`src/rtl/phase_seq_if.sv`:
```
// Handshake and control bundle between the phase sequencer and the CPU datapath.
interface phase_seq_if #(
   parameter int CNT_W = 16
);
   logic             start;
   logic             step_mode;
   logic             step;
   logic             halt_n;
   logic             mem_op;
   logic             mem_ack;
   logic             mem_req;
   logic [4:0]       phase;
   logic             ir_we;
   logic             pc_we;
   logic             wb_en;
   logic             busy;
   logic             halted;
   logic             err;
   logic [CNT_W-1:0] instr_count;

   modport master (
      output start, step_mode, step, halt_n, mem_op, mem_ack,
      input  mem_req, phase, ir_we, pc_we, wb_en, busy, halted, err, instr_count
   );

   modport slave (
      input  start, step_mode, step, halt_n, mem_op, mem_ack,
      output mem_req, phase, ir_we, pc_we, wb_en, busy, halted, err, instr_count
   );
endinterface

```
`src/rtl/phase_seq.sv`:
```
// Multi-cycle phase sequencer: fetch, decode, execute, memory, writeback.
//
// state  | meaning
// IDLE   | waiting for start
// P1     | fetch, mem_req held until mem_ack (IR loads on ack)
// P2     | decode, single cycle
// P3     | execute, HLT check, memory-op flag latched
// P4     | memory access if latched mem_op, else single pass-through cycle
// P5     | writeback, PC update, retired count +1
// PAUSE  | single-step hold between instructions
// HALTED | HLT retired or memory timeout; only rst leaves
module phase_seq #(
   parameter int CNT_W  = 16,
   parameter int MEM_TO = 255
) (
   input logic       clk,
   input logic       rst,
   phase_seq_if.slave bus
);
   typedef enum logic [2:0] {
      IDLE, P1, P2, P3, P4, P5, PAUSE, HALTED
   } state_t;

   localparam int WAIT_W = (MEM_TO < 2) ? 1 : $clog2(MEM_TO + 1);
   // Last count value before a timeout; if no ack arrives in that cycle the request expires.
   localparam logic [WAIT_W-1:0] WAIT_LAST = WAIT_W'(MEM_TO - 1);

   state_t            state;
   logic [WAIT_W-1:0] wait_cnt;
   logic              mem_op_q;
   logic              err_q;
   logic [CNT_W-1:0]  count;
   logic              req;

   assign req             = (state == P1) || ((state == P4) && mem_op_q);
   assign bus.mem_req     = req;
   assign bus.phase       = {state == P5, state == P4, state == P3, state == P2, state == P1};
   assign bus.busy        = (state == P1) || (state == P2) || (state == P3) ||
                            (state == P4) || (state == P5);
   assign bus.halted      = (state == HALTED);
   assign bus.pc_we       = (state == P5);
   assign bus.wb_en       = (state == P5);
   assign bus.ir_we       = (state == P1) && bus.mem_ack;
   assign bus.err         = err_q;
   assign bus.instr_count = count;

   // Phase sequencing, memory wait timeout and retired-instruction counting.
   always_ff @(posedge clk) begin
      if (rst) begin
         state    <= IDLE;
         wait_cnt <= '0;
         mem_op_q <= 1'b0;
         err_q    <= 1'b0;
         count    <= '0;
      end else begin
         case (state)
            IDLE: begin
               if (bus.start) state <= P1;
            end
            P1, P4: begin
               if (!req) begin
                  state <= P5;
               end else if (bus.mem_ack) begin
                  wait_cnt <= '0;
                  state    <= (state == P1) ? P2 : P5;
               end else if (wait_cnt == WAIT_LAST) begin
                  wait_cnt <= '0;
                  err_q    <= 1'b1;
                  state    <= HALTED;
               end else begin
                  wait_cnt <= wait_cnt + 1'b1;
               end
            end
            P2: state <= P3;
            P3: begin
               if (!bus.halt_n) begin
                  state <= HALTED;
               end else begin
                  mem_op_q <= bus.mem_op;
                  state    <= P4;
               end
            end
            P5: begin
               count <= count + 1'b1;
               state <= bus.step_mode ? PAUSE : P1;
            end
            PAUSE: begin
               if (bus.step || !bus.step_mode) state <= P1;
            end
            HALTED: state <= HALTED;
            default: state <= IDLE;
         endcase
      end
   end
endmodule
```
`src/flat_wrapper.sv`:
```
// flat-port wrapper written by rule: the top's interface ports become plain ports
module phase_seq_flat 
#(
   parameter int CNT_W  = 16,
   parameter int MEM_TO = 255
)
  (clk, rst, bus_start, bus_step_mode, bus_step, bus_halt_n, bus_mem_op, bus_mem_ack, bus_mem_req, bus_phase, bus_ir_we, bus_pc_we, bus_wb_en, bus_busy, bus_halted, bus_err, bus_instr_count);
  phase_seq_if #(.CNT_W(CNT_W)) bus_i ();
  input logic clk;
  input logic rst;
  input wire logic [$bits(bus_i.start)-1:0] bus_start;
  input wire logic [$bits(bus_i.step_mode)-1:0] bus_step_mode;
  input wire logic [$bits(bus_i.step)-1:0] bus_step;
  input wire logic [$bits(bus_i.halt_n)-1:0] bus_halt_n;
  input wire logic [$bits(bus_i.mem_op)-1:0] bus_mem_op;
  input wire logic [$bits(bus_i.mem_ack)-1:0] bus_mem_ack;
  output wire logic [$bits(bus_i.mem_req)-1:0] bus_mem_req;
  output wire logic [$bits(bus_i.phase)-1:0] bus_phase;
  output wire logic [$bits(bus_i.ir_we)-1:0] bus_ir_we;
  output wire logic [$bits(bus_i.pc_we)-1:0] bus_pc_we;
  output wire logic [$bits(bus_i.wb_en)-1:0] bus_wb_en;
  output wire logic [$bits(bus_i.busy)-1:0] bus_busy;
  output wire logic [$bits(bus_i.halted)-1:0] bus_halted;
  output wire logic [$bits(bus_i.err)-1:0] bus_err;
  output wire logic [$bits(bus_i.instr_count)-1:0] bus_instr_count;
  assign bus_i.start = bus_start;
  assign bus_i.step_mode = bus_step_mode;
  assign bus_i.step = bus_step;
  assign bus_i.halt_n = bus_halt_n;
  assign bus_i.mem_op = bus_mem_op;
  assign bus_i.mem_ack = bus_mem_ack;
  assign bus_mem_req = bus_i.mem_req;
  assign bus_phase = bus_i.phase;
  assign bus_ir_we = bus_i.ir_we;
  assign bus_pc_we = bus_i.pc_we;
  assign bus_wb_en = bus_i.wb_en;
  assign bus_busy = bus_i.busy;
  assign bus_halted = bus_i.halted;
  assign bus_err = bus_i.err;
  assign bus_instr_count = bus_i.instr_count;
  phase_seq #(.CNT_W(CNT_W), .MEM_TO(MEM_TO)) u_core (.clk(clk), .rst(rst), .bus(bus_i));
endmodule
```
`config.mk`:
```
export PLATFORM = ihp-sg13g2
export DESIGN_NAME = phase_seq_flat
export DESIGN_NICKNAME = d
export VERILOG_FILES = /design/src/rtl/phase_seq_if.sv /design/src/rtl/phase_seq.sv /design/src/flat_wrapper.sv
export SDC_FILE = /design/constraint.sdc
export NUM_CORES = 1
export LEC_CHECK = 0
export ABC_AREA = 0
export BUFFER_PORTS_ARGS = -buffer_cell sg13g2_buf_4
export CAP_MARGIN = 20
export CORE_MARGIN = 17
export CORE_UTILIZATION = 45
export DETAILED_ROUTE_END_ITERATION = 16
export GPL_TIMING_DRIVEN = 0
export PLACE_DENSITY = 0.68
export SETUP_SLACK_MARGIN = 0.2
export SLEW_MARGIN = 20
export SYNTH_ARGS = -nofsm -noshare
export SYNTH_HDL_FRONTEND = slang
export SYNTH_SLANG_ARGS = --single-unit
```
`constraint.sdc`:
```
create_clock -name clk -period 3.5 [get_ports clk]
set_clock_uncertainty 0.1 [all_clocks]
set_input_delay 0.35 -clock clk [delete_from_list [all_inputs] [get_ports clk]]
set_output_delay 0.35 -clock clk [all_outputs]
set_load 0.01 [all_outputs]
```
# Word level (Yosys, flattened, before mapping)
# Index checks and enable logic that the tools add are counted.
# word_totals
reg_bits	29
in_bits	8
output_inout_bits	28
wordCells	45
# classes
addsub	2
eq_ne	11
mux	11
n_bitwise	1
n_reduce_logical	15
# op_table
op	count
2-to-1 mux 3 bit	7
case mux 3 bit (7 select lines)	1
adder 16 x 1 -> 16 bit (second input constant)	1
2-to-1 mux 8 bit	2
equality test 3 bit (second input constant)	4
adder 8 x 1 -> 8 bit (second input constant)	1
equality test 8 bit (second input constant)	1
equality test 3 x 2 -> 1 bit (second input constant)	2
logical OR 1 bit	6
!= test 4 bit (second input constant)	1
AND reduction 2 bit	2
AND reduction 4 bit	1
equality test 3 x 1 -> 1 bit (second input constant)	1
zero test 3 bit	1
AND reduction 3 bit	1
logical AND 1 bit	2
2-to-1 mux 2 bit	1
!= test 2 x 1 -> 1 bit (second input constant)	1
!= test 2 bit (second input constant)	1
OR reduction 2 bit	1
zero test 1 bit	1
inverter 1 bit	1

# Longest topological paths before layout
# Gate-level depths: netlist of the first run.
# logic_depth
ltp_word	5
depth_mapped	6
mapped_depth_nobuf	6

# Least setup slack after synthesis of the first run
# OpenSTA, ideal clock, no wires.
# synth_timing
path_kind	register to register
startpoint	reg u_core.state[2]
endpoint	reg u_core.count[15] (netlist: u_core.bus.instr_count[15])
setup_time_ps	122
t_arrival_ps	1099
t_required_ps	3278
path_slack_ps	2179
path_stages_with_launch	6
path_buffers	0
synth_period_minus_slack_ps	1321
path_cell_list	dfrbpq_1 nand3b_1 nor4_2 nand4_1 xor2_1 nor2_1
# synth_via
elab_chain_len	1
# synth_rtl
item	line_no	rtl
start, declared	phase_seq.sv:28	state_t state;
start signal, assigned	phase_seq.sv:65	state <= (state == P1) ? P2 : P5;
start signal, assigned	phase_seq.sv:85	state <= bus.step_mode ? PAUSE : P1;
equality test 3 bit	phase_seq.sv:56	case (state)
end signal, assigned	phase_seq.sv:84	count <= count + 1'b1;
end, declared	phase_seq.sv:32	logic [CNT_W-1:0] count;
# No other way between the ends.
# A chain may end at the register's enable or synchronous reset.

# Worst setup path in the final report of the first run
# layout_timing
startpoint	reg u_core.state[1]
endpoint	out bus_phase[1]
# layout_via
elab_chain_len	1
# layout_rtl
item	line_no	rtl
equality test 3 x 2 -> 1 bit	phase_seq.sv:37	assign bus.phase = {state == P5, state == P4, state == P3, state == P2, state == P1};
end, declared	flat_wrapper.sv:18	output wire logic [$bits(bus_i.phase)-1:0] bus_phase;
# No other way between the ends.

==> results.yml, run 1 <==
status:
  outcome: "finished clean"
timing:
  setup_viol_count_final: 0
  tightest_slew_ns: 0.273
  layout_setup_ws_ns: 1.93
  fin_tns_setup_ns: 0
  clock.fmax_mhz: 638
  relSlewSlack_pct: 89.1
  hold_slack_ns: 0.203
  rsz0062_at_grt: "false"
  fin_crit_ns: 1.57
  drv_fanout: 0
  drv_slew: 0
  final_hold_viol_count: 0
  fin_crit_sh_pct: 44.8
synthesis:
  ys.flop_type: "dfrbpq_1"
  synth.top_cell.area_share_pct: 49.8
  synth.avg_cell_area_um2: 16.2
  ys_seq_area_share_pct: 49.8
  post-synth-top-count-cell: "dfrbpq_1"
  syn_inst: 176
  synth_common_cells: "29 x dfrbpq_1, 28 x nor2_1, 16 x xor2_1"
  ys_warn_count: 1
  ys_seq_elements: 29
  yosysTopAreaCell: "dfrbpq_1"
  synth.area.top_cells: "dfrbpq_1 50%, xor2_1 8.1%, nor2_1 7.1%"
  syn_area_um2: 2850
  ys_types: 24
pwr:
  cellLeakagePower_nw: 159
  power_density_nw_per_um2: 229
  max-vdd-ir-drop_v: 0.00278
floorplanning:
  taps: 0
  rows: 20
  die_area_um2: 12900
  dieWidth_um: 114
  num_io_pins: 36
  start_util_pct: 47.6
  die_h_um: 114
  coreArea_um2: 5990
worst_setup_path:
  startpoint: "u_core.state[1]"
  crit_path_cell_trace: "buf_1 > buf_1 > inv_1 > nor3_1 > buf_4"
  worstPathArrival_ns: 1.12
  crit_required_ns: 3.05
  crit_type: "flip-flop to output port"
  cp.depth: 5
  cp-end-kind: "output port"
  cpLargestDelayFamily: "buffers and inverters"
  worst_path_max_delay_cell: "dfrbpq_1"
  startpoint_type: "flip-flop"
  r2r_cells: 6
  reg2reg_slack_ns: 1.96
  critPathMostFrequentCell: "buf_1"
  cp.buffers_inverters: 4
  slowest_delay_ns: 0.20
  r2r-end: "u_core.bus.instr_count[14]"
  critPathMaxFanout: 8
  r2r-start: "u_core.state[2]"
  crit_path_end: "bus_phase[1]"
clock_network:
  clock_latency_ns: 0.21
  post-cts-setup-buffers: 0
  cts_tree: "built"
  cts_resized: 0
  numCtsBuffers: 9
  cts.clk_slew.worst_paths_ns: 0.04
  ctsHoldBuffers: 0
  cts_sinks: 29
  cts-root-buf: "buf_4"
  h-tree-depth: 3
  clockBufferDepth: 2
detailed_routing:
  wl_metal4_um: 110
  wl_metal2_um: 2900
  postRouteAntennaNets: 0
  dr.pass1.iters: 4
  drt-total-wl_um: 5340
  wire_per_inst_um: 20.8
  highest_layer: "Metal4"
  drc: 0
  drt_iter0_drc: 98
  vias_per_cell: 5.40
  dr_total_vias: 1382
  wl_metal3_um: 2320
grt:
  grt.total_usage_pct: 6.19
  grt_pass1_vias: 1390
  grt_overflow: 0
  antenna_found_initial: 0
  grt_start_max_net_pins: 9
  grt_pass1_wl_um: 8650
placement:
  dp_hpwl_um: 4230
  port_buffers: 34
  gp_congestion: 0.527
  pre_cts_ws_ns: 1.96
min_path:
  whs_path_depth: 2
  hold_path_class: "flip-flop to flip-flop"
layout:
  fin_nets: 263
  diodes: 0
  layout-drive-gt1-share_pct: 17.2
  area_growth_pct: 31.1
run:
  max_cap_viol_count: 0
## layer usage
layer   track usage [%]  up-vias
Metal5                0        -
Metal4                0        0
Metal3             9.19       26
Metal2             16.4      620
Metal1                -      736
## through the flow
step / power [mW] / area (um2) / cells / util (%)
floorplan: 0.602 / 3050 / 204 / -
global placement: 0.670 / 3550 / 238 / 59.2
detailed placement: 0.683 / 3590 / 244 / 60.0
CTS: 0.860 / 3740 / 256 / 62.4
global route: 0.898 / 3740 / 256 / 62.4
finish: 0.855 / 3740 / 256 / 62.4
## worst register-to-register path, delay by kind of cell (launching register included)
family / cells / stage delay (ns)
xor+xnor: 1 / 0.12
buf+inv: 1 / 0.22
flops: 1 / 0.24
simple gates: 4 / 0.74
## worst min-delay path by stage
stage	start	end	slack (ns)
final	u_core.bus.err	u_core.bus.err	0.20
after global routing	u_core.bus.err	u_core.bus.err	0.23
after CTS	u_core.bus.err	u_core.bus.err	0.21
after detailed placement	u_core.bus.err	u_core.bus.err	0.20
after global placement	u_core.bus.err	u_core.bus.err	0.19
after floorplan	u_core.bus.err	u_core.bus.err	0.19
## placed cells by master, fill, tap and decap left out
cell	n
a21o_1	3
a21oi_1	6
and2_1	7
and3_1	3
buf_1	14
buf_4	43
dfrbpq_1	29
inv_1	12
mux2_1	3
nand2_1	8
nand2b_1	5
nand3_1	12
nand3b_1	2
nand4_1	6
nor2_1	28
nor2b_1	4
nor3_1	7
nor4_1	2
nor4_2	1
o21ai_1	8
or3_1	2
or4_1	1
tiehi	29
xnor2_1	5
xor2_1	16
## state kept, by name, summed over array words and instances (netlist names)
name	flops
u_core.wait_cnt	8
u_core.mem_op_q	1
u_core.state	3
u_core.bus.err	1
u_core.bus.instr_count	16
## power by group
| group | switching [mW] | internal, mW |
|---|---|---|
| sequential | 0.0127 | 0.473 |
| combinational | 0.101 | 0.0919 |
| clock | 0.0790 | 0.0963 |
| total | 0.193 | 0.662 |
## area by class of cell
class	instances	area, um2
inverter	9	49.0
timing repair buffer	40	537
tie	29	210
multi-input combinational	129	1320
sequential	29	1420
buffer	8	58.1
clock inverter	3	16.3
fill	322	2250
clock buffer	9	131
## cell families after synthesis
kind of cell              share of synthesized area (%)
AOI/OAI and AO/OA                                  5.79
xor gates and xnor gates                           10.7
DFF                                                49.8
buffers and inverters                              3.76
muxes                                              1.91
and+or+nand+nor                                    27.8
other                                             0.255
Power figures use the tool's default switching activity.
==> run 2, diff against run 1 <==
- ABC_AREA: 0 -> 1
- PLACE_DENSITY: 0.68 -> 0.72
- clock period: 3.5 -> 1.4 ns (I/O delays scaled with it)
==> run 2 against run 1 <==
  * The flow now finishes with violations (setup timing)
  * Worst setup slack lost 2.1 ns
  * Combinational power grew to 3.9 times the previous value
  * Non-clock buffer count grew 49
  * Global-route usage is 0.53 points higher
  * First-iteration DRC count decreased by 8.2%
  * Clock-buffer cell count stayed put
  * Sequential power grew to 2.5 times the previous value
  * Wire length grew 12%
  * Critical path depth is 10 higher
  * Synthesized area is 5.3% lower
  * Via count increased by 14%
  * Register-to-register slack lost 2.2 ns
  * Critical path type is now flip-flop to flip-flop
  * Largest power group unchanged
==> results.yml, run 2 <==
timing:
  final_hold_viol_count: 0
  relSlewSlack_pct: 88.9
  fin_crit_sh_pct: 114
  fin_crit_ns: 1.60
  drv_slew: 0
  layout_setup_ws_ns: -0.200
  rsz0062_at_grt: "true"
  tightest_slew_ns: 0.278
  clock.fmax_mhz: 625
  drv_fanout: 0
  setup_viol_count_final: 25
  fin_tns_setup_ns: -2.74
  hold_slack_ns: 0.0314
layout:
  largest_reg_flops: 16
  area_growth_pct: 62.1
  fin_nets: 327
  mostFrequentLayoutCell: "buf_1"
  multi_input_area_um2: 1200
  finalInstanceArea_um2: 4370
  seq_area_um2: 1420
  layout_common_cells: "42 x buf_1, 40 x buf_4, 29 x tiehi"
  fillers: 222
  diodes: 0
  layout-drive-gt1-share_pct: 36.9
worst_setup_path:
  crit_required_ns: 1.39
  critPathMaxFanout: 2
  worstPathArrival_ns: 1.59
  reg2reg_slack_ns: -0.20
  crit_path_cell_trace: "buf_8 > nand3_1 > nor2_2 > nand4_1 > buf_1 > buf_1 > buf_1 > buf_1 > buf_1 > buf_1 > buf_1 > buf_2 > nor2_2 > nor2_2 > nor3_2"
  startpoint_type: "flip-flop"
  cp.buffers_inverters: 9
  slowest_delay_ns: 0.19
  startpoint: "u_core.state[2]"
  critPathMostFrequentCell: "buf_1"
  worst_path_max_delay_cell: "dfrbpq_1"
  r2r-start: "u_core.state[2]"
  cpLargestDelayFamily: "buffers and inverters"
  crit_type: "flip-flop to flip-flop"
  cp-end-kind: "flip-flop"
pwr:
  cellLeakagePower_nw: 110
  power_density_nw_per_um2: 555
  max-vdd-ir-drop_v: 0.00414
detailed_routing:
  postRouteAntennaNets: 0
  wl_metal2_um: 3380
  wire_per_inst_um: 18.6
  dr.pass1.iters: 4
  wl_metal4_um: 251
  wl_metal3_um: 2320
  dr_total_vias: 1576
  drt-total-wl_um: 5960
  drt_iter0_drc: 90
  drc: 0
  vias_per_cell: 4.93
synthesis:
  post-synth-top-count-cell: "inv_1"
  synth_common_cells: "34 x inv_1, 33 x nor2_1, 29 x dfrbpq_1"
  ys_types: 24
  synth.area.top_cells: "dfrbpq_1 53%, nor2_1 8.9%, nor3_1 8.7%"
  syn_area_um2: 2700
  ys_warn_count: 1
  synth.area.mux_share_pct: 0
  ys.flop_type: "dfrbpq_1"
  ys_seq_elements: 29
  ys_seq_area_share_pct: 52.7
  synth_comb_area_leader: "simple AND/OR/NAND/NOR gates"
  synth_simple_gate_area_share_pct: 31.7
  synth_compound_area_share_pct: 5.58
  syn_inst: 188
  synth.avg_cell_area_um2: 14.4
  synth_xor_area_share_pct: 0.538
  synth.top_cell.area_share_pct: 52.7
  yosysTopAreaCell: "dfrbpq_1"
floorplanning:
  rows: 19
  die_area_um2: 12400
  num_io_pins: 36
  dieWidth_um: 111
  coreArea_um2: 5520
  die_h_um: 111
  start_util_pct: 48.9
  taps: 0
clock_network:
  cts-root-buf: "buf_4"
  cts_sinks: 29
  h-tree-depth: 3
  cts_tree: "built"
  ctsHoldBuffers: 0
  clock_latency_ns: 0.21
  numCtsBuffers: 9
  cts.clk_slew.worst_paths_ns: 0.04
  clockBufferDepth: 2
grt:
  grt.total_usage_pct: 6.72
  grt_overflow: 0
  grt_start_max_net_pins: 9
  grt_pass1_wl_um: 9350
  grt_pass1_vias: 1588
  antenna_found_initial: 0
min_path:
  hp-start: "rst"
  hold_path_class: "primary input to flip-flop"
placement:
  gp_congestion: 0.481
  port_buffers: 35
  dp_hpwl_um: 3640
  postPlaceCellArea_um2: 3440
status:
  outcome: "complete, but fails checks"
  violations: "setup timing"
run:
  max_cap_viol_count: 0
-- run 2: per-layer routing --
layer,GRT usage [%],up-vias,part of all wire [%]
Metal4,0.271,0,4.2
Metal2,18.1,676,57
Metal1,-,852,-
Metal5,0,-,0
Metal3,9.60,48,39
-- run 2: cell type report --
type                       count  share of cell area, %
sequential                    29                   32.6
multi-input combinational    118                   27.5
timing repair buffer          92                   24.6
inverter                      35                   5.27
tie                           29                   4.81
clock buffer                   9                   2.99
buffer                         5                   1.95
clock inverter                 3                  0.373
-- run 2: metrics by stage --
| step | utilization, % | setup WS [ns] | std cells | total power [mW] |
|---|---|---|---|---|
| final | 79.3 | -0.200 | 320 | 2.43 |
| after global routing | 79.3 | -0.300 | 320 | 2.55 |
| after CTS | 75.5 | -0.174 | 309 | 2.37 |
| after detailed placement | 62.3 | -0.419 | 254 | 1.69 |
| after global placement | 61.9 | -0.366 | 251 | 1.68 |
| after floorplan | - | -0.135 | 216 | 1.50 |
-- run 2: path summary, 6_finish.rpt --
check,end,cells past startpoint
worst max-delay path,u_core.bus.instr_count[7],15
worst min-delay path,u_core.wait_cnt[1],4
worst max register to register,u_core.bus.instr_count[7],15
worst min register to register,u_core.mem_op_q,2
-- run 2: what timing repair did --
item / in CTS / in global routing
setup buffers: 43 / 11
gates resized for setup: 54 / 26
pin swaps: 19 / 16
endpoints found under the hold margin: 0 / 0
cloned: 0 / 0
endpoints found under the setup margin: 29 / 39
-- run 2: worst reg2reg max path: cells and delay by family (launching register included) --
family	cells	stage delay (ns)
buffers and inverters	9	0.62
and+or+nand+nor	6	0.54
DFF	1	0.19
-- run 2: logic make-up after synthesis --
family / Yosys count
AO/OA/AOI/OAI: 16
XOR/XNOR: 1
buffers and inverters: 40
flip-flops: 29
other: 1
AND/OR/NAND/NOR: 101
-- run 2: power by group --
group	total (mW)	switching, mW	internal, mW
registers	1.23	0.0338	1.19
logic	0.760	0.347	0.413
clock network	0.443	0.202	0.241
total	2.43	0.583	1.85
